**src/rtl/mlp_layer_sequencer_if.sv**
```systemverilog
// rtl/mlp_layer_sequencer_if.sv - run control and sub-unit handshake bundle for the MLP layer sequencer
interface mlp_layer_sequencer_if #(
  parameter int IDX_BITS = 1
);
  logic                start;
  logic                busy;
  logic                done;
  logic                error;
  logic                error_stage;
  logic [IDX_BITS-1:0] layer_idx;
  logic                dense_start;
  logic                dense_done;
  logic                relu_start;
  logic                relu_done;

  modport master (
    input  start,
    input  dense_done,
    input  relu_done,
    output busy,
    output done,
    output error,
    output error_stage,
    output layer_idx,
    output dense_start,
    output relu_start
  );

  modport slave (
    output start,
    output dense_done,
    output relu_done,
    input  busy,
    input  done,
    input  error,
    input  error_stage,
    input  layer_idx,
    input  dense_start,
    input  relu_start
  );
endinterface

```
**src/rtl/mlp_layer_sequencer.sv**
```systemverilog
// rtl/mlp_layer_sequencer.sv - steps dense and relu units through NUM_LAYERS layers per inference
// Moore FSM with a per-wait timeout; the output layer skips relu.
module mlp_layer_sequencer #(
  parameter int NUM_LAYERS     = 2,
  parameter int TIMEOUT_CYCLES = 4096,
  parameter int IDX_BITS       = (NUM_LAYERS > 1) ? $clog2(NUM_LAYERS) : 1
) (
  input logic                   clk,
  input logic                   reset,
  mlp_layer_sequencer_if.master bus
);

  localparam logic [2:0] ST_IDLE        = 3'd0;
  localparam logic [2:0] ST_DENSE_START = 3'd1;
  localparam logic [2:0] ST_DENSE_WAIT  = 3'd2;
  localparam logic [2:0] ST_RELU_START  = 3'd3;
  localparam logic [2:0] ST_RELU_WAIT   = 3'd4;
  localparam logic [2:0] ST_DONE        = 3'd5;
  localparam logic [2:0] ST_ERROR       = 3'd6;

  localparam int                  CNT_BITS   = $clog2(TIMEOUT_CYCLES);
  localparam logic [CNT_BITS-1:0] CNT_LAST   = CNT_BITS'(TIMEOUT_CYCLES - 1);
  localparam logic [IDX_BITS-1:0] LAST_LAYER = IDX_BITS'(NUM_LAYERS - 1);

  logic [2:0]          state;
  logic [IDX_BITS-1:0] layer_q;
  logic [CNT_BITS-1:0] wait_cnt;
  logic                error_q;
  logic                error_stage_q;

  always_ff @(posedge clk) begin
    if (reset) begin
      state         <= ST_IDLE;
      layer_q       <= '0;
      wait_cnt      <= '0;
      error_q       <= 1'b0;
      error_stage_q <= 1'b0;
    end else begin
      case (state)
        ST_IDLE: begin
          if (bus.start) begin
            state   <= ST_DENSE_START;
            layer_q <= '0;
          end
        end
        ST_DENSE_START: begin
          state    <= ST_DENSE_WAIT;
          wait_cnt <= '0;
        end
        ST_DENSE_WAIT: begin
          // a done arriving on the last counted cycle still wins over the timeout
          if (bus.dense_done) begin
            state <= (layer_q != LAST_LAYER) ? ST_RELU_START : ST_DONE;
          end else if (wait_cnt == CNT_LAST) begin
            state         <= ST_ERROR;
            error_q       <= 1'b1;
            error_stage_q <= 1'b0;
          end else begin
            wait_cnt <= wait_cnt + 1'b1;
          end
        end
        ST_RELU_START: begin
          state    <= ST_RELU_WAIT;
          wait_cnt <= '0;
        end
        ST_RELU_WAIT: begin
          if (bus.relu_done) begin
            state   <= ST_DENSE_START;
            layer_q <= layer_q + 1'b1;
          end else if (wait_cnt == CNT_LAST) begin
            state         <= ST_ERROR;
            error_q       <= 1'b1;
            error_stage_q <= 1'b1;
          end else begin
            wait_cnt <= wait_cnt + 1'b1;
          end
        end
        ST_DONE: begin
          state <= ST_IDLE;
        end
        ST_ERROR: begin
          if (bus.start) begin
            state         <= ST_DENSE_START;
            layer_q       <= '0;
            error_q       <= 1'b0;
            error_stage_q <= 1'b0;
          end
        end
        default: begin
          state <= ST_IDLE;
        end
      endcase
    end
  end

  assign bus.busy        = (state != ST_IDLE) && (state != ST_ERROR);
  assign bus.done        = (state == ST_DONE);
  assign bus.dense_start = (state == ST_DENSE_START);
  assign bus.relu_start  = (state == ST_RELU_START);
  assign bus.error       = error_q;
  assign bus.error_stage = error_stage_q;
  assign bus.layer_idx   = layer_q;

endmodule
```
**src/flat_wrapper.sv**
```systemverilog
// flat-port wrapper written by rule: the top's interface ports become plain ports
module mlp_layer_sequencer_flat 
#(
  parameter int NUM_LAYERS     = 2,
  parameter int TIMEOUT_CYCLES = 4096,
  parameter int IDX_BITS       = (NUM_LAYERS > 1) ? $clog2(NUM_LAYERS) : 1
)
  (clk, reset, bus_start, bus_dense_done, bus_relu_done, bus_busy, bus_done, bus_error, bus_error_stage, bus_layer_idx, bus_dense_start, bus_relu_start);
  mlp_layer_sequencer_if #(.IDX_BITS(IDX_BITS)) bus_i ();
  input logic clk;
  input logic reset;
  input wire logic [$bits(bus_i.start)-1:0] bus_start;
  input wire logic [$bits(bus_i.dense_done)-1:0] bus_dense_done;
  input wire logic [$bits(bus_i.relu_done)-1:0] bus_relu_done;
  output wire logic [$bits(bus_i.busy)-1:0] bus_busy;
  output wire logic [$bits(bus_i.done)-1:0] bus_done;
  output wire logic [$bits(bus_i.error)-1:0] bus_error;
  output wire logic [$bits(bus_i.error_stage)-1:0] bus_error_stage;
  output wire logic [$bits(bus_i.layer_idx)-1:0] bus_layer_idx;
  output wire logic [$bits(bus_i.dense_start)-1:0] bus_dense_start;
  output wire logic [$bits(bus_i.relu_start)-1:0] bus_relu_start;
  assign bus_i.start = bus_start;
  assign bus_i.dense_done = bus_dense_done;
  assign bus_i.relu_done = bus_relu_done;
  assign bus_busy = bus_i.busy;
  assign bus_done = bus_i.done;
  assign bus_error = bus_i.error;
  assign bus_error_stage = bus_i.error_stage;
  assign bus_layer_idx = bus_i.layer_idx;
  assign bus_dense_start = bus_i.dense_start;
  assign bus_relu_start = bus_i.relu_start;
  mlp_layer_sequencer #(.NUM_LAYERS(NUM_LAYERS), .TIMEOUT_CYCLES(TIMEOUT_CYCLES), .IDX_BITS(IDX_BITS)) u_core (.clk(clk), .reset(reset), .bus(bus_i));
endmodule
```
**config.mk**
```make
export PLATFORM = asap7
export DESIGN_NAME = mlp_layer_sequencer_flat
export DESIGN_NICKNAME = d
export VERILOG_FILES = /design/src/rtl/mlp_layer_sequencer_if.sv /design/src/rtl/mlp_layer_sequencer.sv /design/src/flat_wrapper.sv
export SDC_FILE = /design/constraint.sdc
export NUM_CORES = 1
export LEC_CHECK = 0
export BUFFER_PORTS_ARGS = -buffer_cell BUFx2_ASAP7_75t_R
export CORE_UTILIZATION = 40
export CORNER = TC
export CTS_CLUSTER_DIAMETER = 25
export DETAILED_ROUTE_END_ITERATION = 10
export SYNTH_ARGS = -nofsm -noshare
export SYNTH_HDL_FRONTEND = slang
export SYNTH_SLANG_ARGS = --single-unit
```
**constraint.sdc**
```tcl
# times in ps, capacitances in fF
create_clock -name clk -period 407 [get_ports clk]
set_clock_uncertainty 20 [all_clocks]
set_input_delay 61.05 -clock clk [delete_from_list [all_inputs] [get_ports clk]]
set_output_delay 61.05 -clock clk [all_outputs]
set_load 5 [all_outputs]
```
Yosys cells after proc, flatten, opt, wreduce, memory -nomap -nowiden
Index checks and enable logic that the tools add are counted.

Register bits: 18. Logic and storage cells: 56. Input port bits: 5.

$add $sub $neg: 2. Reduce and logical (&&, ||, !) cells: 12. Equality and inequality tests: 15. Multiplexer cells: 22.

Operator list (number): $mux 12 (3); $pmux 12 s3 (1); $mux 3 (5); $pmux 3 s5 (1); $add 12x1->12 const B (1); $eq 12x12->1 const B (1); $eq 3x3->1 const B (3); $mux 1 (9); $reduce_bool 3->1 (3); $ne 2x2->1 const B (4); $eq 3x2->1 const B (2); $ne 2x1->1 const B (3); $pmux 1 s3 (2); $reduce_and 3->1 (2); $reduce_and 6->1 (1); $reduce_and 4->1 (1); $reduce_or 2->1 (2); $eq 3x1->1 const B (1); $logic_not 3->1 (1); $ne 3x3->1 const B (1); $pmux 1 s2 (1); $reduce_bool 2->1 (1); $add 1x1->1 const B (1); $logic_and 1x1->1 (1).

Longest topological paths before layout
Gate-level depths: netlist (run 1).

Word-level depth: 4. Mapped depth: 7. Depth with buffers taken out: 5.

Worst setup path before layout (run 1)
OpenSTA, ideal clock, no wires.

Path kind: register -> register. Start point: register u_core.wait_cnt[1]. End point: register u_core.wait_cnt[2]. Arrival time: 274.5 ps. Path buffers: 1. Stages on the path, launching flop included: 7. Slack: 92.0 ps. Data required time: 366.5 ps. Cell sequence: DFFHQNx1 OR4x2 OR4x2 NOR2x2 BUFx12f OR3x1 AND4x2.

Longest elaborated chain between the ends: 4. Elaborated cells on any way between the ends: 6. Those cells by class: 1 x add/sub; 1 x eq/ne; 4 x mux.

RTL lines: from (decl) (line mlp_layer_sequencer.sv:27) `logic [CNT_BITS-1:0] wait_cnt;`; from (signal assigned) (line mlp_layer_sequencer.sv:59) `wait_cnt <= wait_cnt + 1'b1;`; from (signal assigned) (line mlp_layer_sequencer.sv:75) `wait_cnt <= wait_cnt + 1'b1;`; $add 12x1->12 or $eq 12x12->1 (tied branches); $mux 12 * (line mlp_layer_sequencer.sv:54, mlp_layer_sequencer.sv:70); $mux 12 (on tied branches) (line mlp_layer_sequencer.sv:52, mlp_layer_sequencer.sv:67); $pmux 12 s3 * (line mlp_layer_sequencer.sv:39) `case (state)`.

Mark *: on every way between the ends. The rest lies on a longest branch, timed or not. The select of a mux whose other input is x is not followed. A chain may end at the register's enable or synchronous reset.

Worst setup path after layout (run 1)
Start point: register u_core.state[1]. End point: output bus_busy.

Longest elaborated chain between the ends: 2. Elaborated cells on any way between the ends: 3. Those cells by class: 1 x eq/ne; 2 x reduce/logical.

RTL lines: from (decl) (line mlp_layer_sequencer.sv:25) `logic [2:0] state;`; from (signal assigned) (line mlp_layer_sequencer.sv:53) `state <= (layer_q != LAST_LAYER) ? ST_RELU_START : ST_DONE;`; $ne 3x3->1 or $reduce_bool 3->1 (tied branches) (line mlp_layer_sequencer.sv:96) `assign bus.busy = (state != ST_IDLE) && (state != ST_ERROR);`; $logic_and 1x1->1 * (line mlp_layer_sequencer.sv:96); to (decl) (line flat_wrapper.sv:15) `output wire logic [$bits(bus_i.busy)-1:0] bus_busy;`.

Mark *: on every way between the ends. The rest lies on a longest branch, timed or not.

==> results of run 1 <==
## logic make-up (layout without fill, tap and decap cells)
family,count (synthesis),in the layout,share of synthesized area
XOR/XNOR,2,2,0.0173
flip-flops,18,18,0.282
AND/OR/NAND/NOR,70,70,0.360
AO/OA/AOI/OAI,36,36,0.235
buffers and inverters,30,36,0.105
## power by group through the flow
stage               Clock, mW  Combinational, mW  Sequential [mW]
finish                 0.0301             0.0277           0.0572
floorplan                   0             0.0282           0.0565
detailed placement          0             0.0277           0.0595
global route           0.0320             0.0292           0.0573
global placement            0             0.0276           0.0595
CTS                    0.0301             0.0278           0.0572
## cells in the mapped netlist
library cell  instances  share of area
AND2x2                5          0.024
AND3x1               11          0.052
AND3x2                1         0.0055
AND4x1                5          0.027
AND4x2                2          0.013
AND5x1                1         0.0063
AO21x1                7          0.033
AO31x2                2          0.025
AO32x1                1         0.0063
AOI211x1              2          0.019
AOI21x1               3          0.019
BUFx12f               1          0.014
BUFx2                 7          0.027
BUFx3                 1         0.0047
BUFx4f                1         0.0063
BUFx6f                1         0.0078
DFFHQNx1             18           0.28
INVx1                19          0.045
NAND2x1               7          0.033
NOR2x1                6          0.028
NOR2x2                1         0.0078
OA211x2               4          0.025
OA21x2                7          0.038
OA31x2                1          0.012
OAI21x1               8          0.050
OAI22x1               1         0.0078
OR2x2                 2         0.0094
OR3x1                13          0.061
OR4x1                 9          0.049
OR4x2                 4          0.025
OR5x1                 3          0.019
XNOR2x2               1         0.0086
XOR2x2                1         0.0086
## area by class of cell
class	instances	area (um^2)	area share
clock buffers	4	0.335	0.0166
flip-flops and latches	18	5.25	0.260
well taps	48	1.40	0.0694
repair buffers	13	0.977	0.0484
inverters	19	0.831	0.0412
multi-input cells	108	11.4	0.564
## metrics by stage
| step | hold WS (ps) | util | cell area (um^2) |
|---|---|---|---|
| after floorplan | 50.4 | - | 18.6 |
| after global placement | 53.6 | 0.454 | 19.8 |
| after detailed placement | 55.2 | 0.454 | 19.8 |
| after CTS | 27.5 | 0.461 | 20.2 |
| after global routing | 27.5 | 0.461 | 20.2 |
| final | 26.9 | 0.461 | 20.2 |
## worst max-delay path by stage
stage                                    start                             endpoint  slack, ps  cells past startpoint
5_1_grt           u_core.state[1]$_SDFFE_PP0P_                             bus_busy         49                      3
3_3_place_gp   u_core.wait_cnt[0]$_SDFFE_PP0P_  u_core.bus.error_stage$_SDFFE_PP0P_         73                      5
2_1_floorplan  u_core.wait_cnt[1]$_SDFFE_PP0P_      u_core.wait_cnt[2]$_SDFFE_PP0P_         92                      6
6_report          u_core.state[1]$_SDFFE_PP0P_                             bus_busy         59                      3
4_1_cts           u_core.state[1]$_SDFFE_PP0P_                             bus_busy         59                      3
3_5_place_dp      u_core.state[1]$_SDFFE_PP0P_      u_core.wait_cnt[3]$_SDFFE_PP0P_         70                      4
## state kept, by name, summed over array words and instances (netlist names)
signal / count
u_core.wait_cnt: 12
u_core.state: 3
u_core.bus.error: 1
u_core.bus.error_stage: 1
u_core.bus.layer_idx: 1
## routing by layer
metal  routed length, um  part of all wire
M7                     0                 0
M6                     0                 0
M5                    11             0.033
M4                    24             0.072
M3                   156              0.47
M2                   141              0.42
## worst max-delay path, stage by stage (launching register included)
cell,delay (ps)
DFFHQNx1,106
XNOR2x2,56
NAND2x1,20
BUFx2,35
## layout by cell type (no fill, tap or decap), types with 4 or more instances in the layout
master / instances
OA21x2: 7
AND3x1: 11
OR4x2: 4
INVx1: 19
AND2x2: 5
BUFx2: 14
NOR2x1: 6
OAI21x1: 8
OR4x1: 9
AO21x1: 7
DFFHQNx1: 18
AND4x1: 5
OR3x1: 13
NAND2x1: 7
OA211x2: 4
==> qor.csv, run 1 <==
metric,value,unit
status,"finished, final reports clean",
fillers,225,
average cell area after synthesis,0.119,um^2
Layout area overhead,8.55,%
Max Cap Viol,0,
Worst Hold Class,in2reg,
combinational share of power,0.241,
die height,8.82,um
CTS resizes,0,
post-route setup TNS,0,ps
"Worst Path Class, Setup",reg2out,
"Slew Viols, Final",0,
fin cells,210,
CP Data Required Time,326,ps
vias in the first global route,1241,
min Tclk post-route,348,ps
number of cells on the worst reg-to-reg path,4,
grt peak-use layer,M2,
row count,24,
internal power,0.0776,mW
total CTS buffers,3,
NetSw,0.0374,mW
Hold Path Sink,u_core.state[2]$_SDFFE_PP0P_,
Residual DRC,0,
Boundary Pins,12,
Die X,8.82,um
GRT M2 Usage,0.132,
buffer count from post-CTS setup fixing,0,
Clock power frac,0.262,
die area,77.7,um^2
HPWL Detailed,252,um
final setup violation count,0,
Gate Count Post-Synth,156,
Synth Warn #,1,
port bufs,11,
Net Sw Frac,0.325,
Post-Syn Nets,161,
Avg WL per Cell,1.59,um
critical hold path startpoint,bus_start,
DR iter-0 viols,51,
RR Endpoint,u_core.wait_cnt[2]$_SDFFE_PP0P_,
"CTS clk-pin slew, worst paths",34,ps
vias per cell,6.70,
Hold Buf Count CTS,0,
Cells after DPL,206,
fmax,2870,MHz
largest net degree at the start of global routing,17,
Worst Tran Pin Value,116,ps
Static Leak,17.3,nW
PwrDens,5700,nW/um^2
GRT Total Usage,0.0561,
sequential-to-total area share from yosys stat,0.282,
Critical Path Source Type,flop,
core area,43.7,um^2
M4 usage,0.0154,
"Arr. time, crit path",267,ps
CTS Root Cell,BUFx2,
"Power, Total",0.115,mW
GR Layer Usage M3,0.104,
Seq cells post-synth,18,
worst relative slew slack,0.636,
n_diodes,0,
GP Congestion,0.487,
Worst Slack Setup Final,59.0,ps
htree depth,1,
layout cell share with drive strength beyond 1,0.296,
total grt overflow,0,
first-pass GRT wire length,558,um
Synth cell types,33,
unrepaired setup endpoints after global routing,false,
peak supply drop,0.952,mV
Clock Path Buffers,2,
Critical R2R Launch,u_core.state[1]$_SDFFE_PP0P_,
Initial DRT Pass Iterations,2,
final WL,334,um
clk sink count,18,
Final period util,0.855,
Post-Place Worst Slack,69.7,ps
worst hold stages,3,
clock latency on the worst-skew pair,47,ps
number of routed nets with antenna violations,0,
initial core utilization,0.425,
"Hold Vio Cnt, Final",0,
Setup crit end kind,primary output,
"Net count, final",168,
synthesized area,18.6,um^2
register share of total power,0.497,
via count,1407,
CTS tree,built,
FF-to-FF setup slack,67,ps
Crit Path Max Fanout,16,
No activity file was read; power rests on OpenSTA's default activity.
==> run 2: changes to the inputs <==
- RECOVER_POWER: default -> 50
==> run 2 against run 1 <==
Final cell count unchanged. Clock power about the same. Sequential power is essentially flat. Critical path depth up 2. Die area unchanged. Critical path type is now reg2reg. Highest routed layer unchanged.
==> qor.csv, run 2 (synthesized netlist as in run 1, its figures left out) <==
metric,value,unit
first-pass GRT wire length,558,um
worst hold stages,3,
total CTS buffers,3,
die area,77.7,um^2
Top Layer Used,M5,
worst relative slew slack,0.636,
total grt overflow,0,
core area,43.7,um^2
critical hold path startpoint,bus_start,
post-route setup TNS,0,ps
clock latency on the worst-skew pair,47,ps
HPWL Detailed,252,um
min Tclk post-route,365,ps
"CTS clk-pin slew, worst paths",34,ps
"Worst Path Class, Setup",reg2reg,
Critical Path Source Type,flop,
Final period util,0.897,
number of cells on the worst reg-to-reg path,5,
n_diodes,0,
Crit Path Max Fanout,14,
Layout area overhead,8.08,%
"Arr. time, crit path",382,ps
WL M3,156,um
"Hold Vio Cnt, Final",0,
GP Congestion,0.487,
buffer count from post-CTS setup fixing,0,
initial core utilization,0.425,
Boundary Pins,12,
Critical R2R Launch,u_core.wait_cnt[0]$_SDFFE_PP0P_,
Hold Buf Count CTS,0,
"Net count, final",168,
fin cells,210,
most frequent cells in the layout,"INVx1 (19), DFFHQNx1 (18), BUFx2 (15)",
status,"finished, final reports clean",
number of routed nets with antenna violations,0,
Worst Hold Class,in2reg,
Static Leak,17.2,nW
Clock Path Buffers,2,
peak supply drop,0.954,mV
Worst Tran Pin Value,116,ps
CTS tree,built,
unrepaired setup endpoints after global routing,false,
layout cell share with drive strength beyond 1,0.284,
Avg WL per Cell,1.59,um
Hold Path Sink,u_core.state[2]$_SDFFE_PP0P_,
M2 WL,141,um
Residual DRC,0,
CTS Root Cell,BUFx2,
row count,24,
Max Cap Viol,0,
vias per cell,6.70,
vias in the first global route,1241,
Setup crit end kind,flop,
Initial DRT Pass Iterations,2,
Regs by FF count,"u_core.wait_cnt: 12 flops, u_core.state: 3 flops",
Die X,8.82,um
largest net degree at the start of global routing,17,
RR Endpoint,u_core.bus.error_stage$_SDFFE_PP0P_,
GRT Total Usage,0.0561,
"commonest non-fill, non-tap cell in the layout",INVx1,
M4 Wirelength,25,um
fillers,228,
"Slew Viols, Final",0,
final setup violation count,0,
Top reg by flops,u_core.wait_cnt,
FF-to-FF setup slack,42,ps
htree depth,1,
via count,1406,
fmax,2740,MHz
CTS resizes,0,
port bufs,11,
CP Data Required Time,424,ps
die height,8.82,um
final WL,334,um
max reg flops,12,
clk sink count,18,
DR iter-0 viols,48,
PwrDens,5720,nW/um^2
Cells after DPL,206,
[run 2: layout make-up]
type | count | area [um^2] | share of cell area
clock buffers | 4 | 0.335 | 0.0167
inverters | 19 | 0.831 | 0.0414
multi-input cells | 108 | 11.3 | 0.563
flip-flops and latches | 18 | 5.25 | 0.261
well taps | 48 | 1.40 | 0.0697
repair buffers | 13 | 0.962 | 0.0479
[run 2: worst max path at each step]
stage                                     from                                  end
2_1_floorplan  u_core.wait_cnt[1]$_SDFFE_PP0P_      u_core.wait_cnt[2]$_SDFFE_PP0P_
3_3_place_gp   u_core.wait_cnt[0]$_SDFFE_PP0P_  u_core.bus.error_stage$_SDFFE_PP0P_
3_5_place_dp      u_core.state[1]$_SDFFE_PP0P_      u_core.wait_cnt[3]$_SDFFE_PP0P_
4_1_cts           u_core.state[1]$_SDFFE_PP0P_                             bus_busy
5_1_grt        u_core.wait_cnt[0]$_SDFFE_PP0P_  u_core.bus.error_stage$_SDFFE_PP0P_
6_report       u_core.wait_cnt[0]$_SDFFE_PP0P_  u_core.bus.error_stage$_SDFFE_PP0P_
[run 2: power by group]
part           internal, mW  leakage, nW  switching (mW)  total, mW
Sequential           0.0538         3.95         0.00336     0.0572
Combinational        0.0116         12.9          0.0160     0.0276
Clock                0.0121        0.341          0.0180     0.0301
[run 2: critical path: stages, from the launching register on]
cell      delay [ps]
DFFHQNx1          81
OR4x1             62
OR4x2             57
NOR2x1            58
AND5x1            53
OA21x2            22
[run 2: metrics by stage]
stage	cell area (um^2)	setup slack, ps	power, mW	util	hold slack (ps)
6_report	20.1	42.1	0.115	0.459	27.0
5_1_grt	20.1	33.5	0.118	0.459	27.5
4_1_cts	20.2	59.2	0.115	0.461	27.5
3_5_place_dp	19.8	69.7	0.0872	0.454	55.2
3_3_place_gp	19.8	72.7	0.0871	0.454	53.6
2_1_floorplan	18.6	92.0	0.0847	-	50.4
[run 2: layer usage]
layer,GRT usage,up-vias
M1,-,574
M2,0.132,756
M3,0.104,64
M4,0.0154,12
M5,0.0228,0
M6,0,0
M7,0,-
==> run 3: changes to the inputs <==
- CAP_MARGIN: default -> 20
- CORE_UTILIZATION: 40 -> 50
- PLACE_DENSITY: default -> 0.7
==> run 3 against run 2 <==
Sequential share of layout area is essentially flat. Critical path depth is the same. Clock-buffer cell count is the same. Die area shrank 16%. Sequential power shrank 3%. Clock power shrank 2%.
==> qor.csv, run 3 (synthesized netlist as in run 1, its figures left out) <==
metric,value,unit
status,"finished, final reports clean",
Avg WL per Cell,1.60,um
peak supply drop,1.54,mV
die area,65.6,um^2
final WL,331,um
n_diodes,0,
max reg flops,12,
vias per cell,6.90,
fillers,198,
Critical Path Source Type,flop,
Finished Cell Area,20.1,um^2
CP peak stage delay,81,ps
"CTS clk-pin slew, worst paths",34,ps
buffer count from post-CTS setup fixing,0,
htree depth,1,
unrepaired setup endpoints after global routing,false,
vias in the first global route,1235,
row count,22,
"Net count, final",169,
Crit Path Max Fanout,14,
Hold Buf Count CTS,0,
initial core utilization,0.517,
first-pass GRT wire length,539,um
worst relative slew slack,0.637,
core area,35.9,um^2
GP Congestion,0.480,
fmax,2920,MHz
Layout area overhead,8.23,%
Final period util,0.842,
largest net degree at the start of global routing,16,
Static Leak,17.4,nW
layout cell share with drive strength beyond 1,0.294,
CP cell instances,OR4x1 > OR4x2 > NOR2x2 > AND5x1 > OA21x2,
clk sink count,18,
slowest cell on the critical path,DFFHQNx1,
min Tclk post-route,343,ps
HPWL Detailed,254,um
Worst Tran Pin Value,116,ps
DR iter-0 viols,35,
GRT Total Usage,0.0630,
number of routed nets with antenna violations,0,
CTS tree,built,
Initial DRT Pass Iterations,2,
final setup violation count,0,
Regs by FF count,"u_core.wait_cnt: 12 flops, u_core.state: 3 flops",
Max Cap Viol,0,
post-route setup TNS,0,ps
die height,8.10,um
PwrDens,5720,nW/um^2
CP Data Required Time,422,ps
worst path buffer plus inverter count,0,
total CTS buffers,3,
Top reg by flops,u_core.wait_cnt,
CTS Root Cell,BUFx2,
"Hold Vio Cnt, Final",0,
"commonest non-fill, non-tap cell in the layout",INVx1,
Post-DP Area,19.8,um^2
"Slew Viols, Final",0,
Setup crit end kind,flop,
"Arr. time, crit path",358,ps
port bufs,11,
CTS resizes,0,
Boundary Pins,12,
family with the most delay on the worst path,simple AND/OR/NAND/NOR gates,
clock latency on the worst-skew pair,46,ps
most frequent cells in the layout,"INVx1 (19), DFFHQNx1 (18), BUFx2 (15)",
Residual DRC,0,
via count,1429,
"Worst Path Class, Setup",reg2reg,
Clock Path Buffers,2,
total grt overflow,0,
Worst Hold Class,in2reg,
Die X,8.10,um
-- run 3: cell count changes in the layout (fill, tap and decap cells not counted) --
cell | before | now
NOR2x2 | 0 | 1
NOR2x1 | 7 | 6
BUFx3 | 1 | 2
-- run 3: worst paths after layout --
path | from | end | slack (ps) | depth (start not counted)
max | u_core.wait_cnt[0]$_SDFFE_PP0P_ | u_core.bus.error_stage$_SDFFE_PP0P_ | 64 | 5
min | reset | u_core.wait_cnt[0]$_SDFFE_PP0P_ | 28 | 3
min reg2reg | u_core.wait_cnt[3]$_SDFFE_PP0P_ | u_core.wait_cnt[3]$_SDFFE_PP0P_ | 53 | 2
max reg2reg | u_core.wait_cnt[0]$_SDFFE_PP0P_ | u_core.bus.error_stage$_SDFFE_PP0P_ | 64 | 5
-- run 3: power breakdown --
part	switching [mW]	total [mW]	internal, mW	leakage, nW
Clock	0.0173	0.0294	0.0121	0.341
Sequential	0.00178	0.0556	0.0538	3.95
Combinational	0.0179	0.0302	0.0122	13.1
Total	0.0370	0.115	0.0781	17.4
-- run 3: cell type report --
| class | instances | area, um^2 | share of cell area |
|---|---|---|---|
| clock buffer | 4 | 0.335 | 0.0167 |
| inverter | 19 | 0.831 | 0.0413 |
| multi-input combinational | 108 | 11.4 | 0.565 |
| sequential | 18 | 5.25 | 0.261 |
| tap | 44 | 1.28 | 0.0638 |
| timing repair buffer | 14 | 1.05 | 0.0522 |
-- run 3: per-stage QoR --
stage / util / cells / worst slack [ps] / total power [mW] / hold slack [ps]
detailed placement: 0.552 / 203 / 68.9 / 0.0879 / 54.9
finish: 0.560 / 207 / 64.2 / 0.115 / 27.8
global placement: 0.552 / 203 / 73.4 / 0.0877 / 54.9
floorplan: - / 156 / 92.0 / 0.0847 / 50.4
CTS: 0.561 / 207 / 66.9 / 0.115 / 26.6
global route: 0.560 / 207 / 55.4 / 0.117 / 27.1
-- run 3: routing by layer --
layer | GRT usage | wire length [um] | part of all wire | vias up
M7 | 0 | 0 | 0 | -
M6 | 0 | 0 | 0 | 0
M5 | 0.0236 | 9 | 0.027 | 0
M4 | 0.0175 | 22 | 0.066 | 10
M3 | 0.123 | 167 | 0.50 | 58
M2 | 0.144 | 132 | 0.40 | 785
M1 | - | - | - | 576
-- run 3: worst min-delay path, delay by kind of cell --
family / cells / cell delay, ps
buffers and inverters: 1 / 21
AO/OA/AOI/OAI: 1 / 19
AND/OR/NAND/NOR: 1 / 11
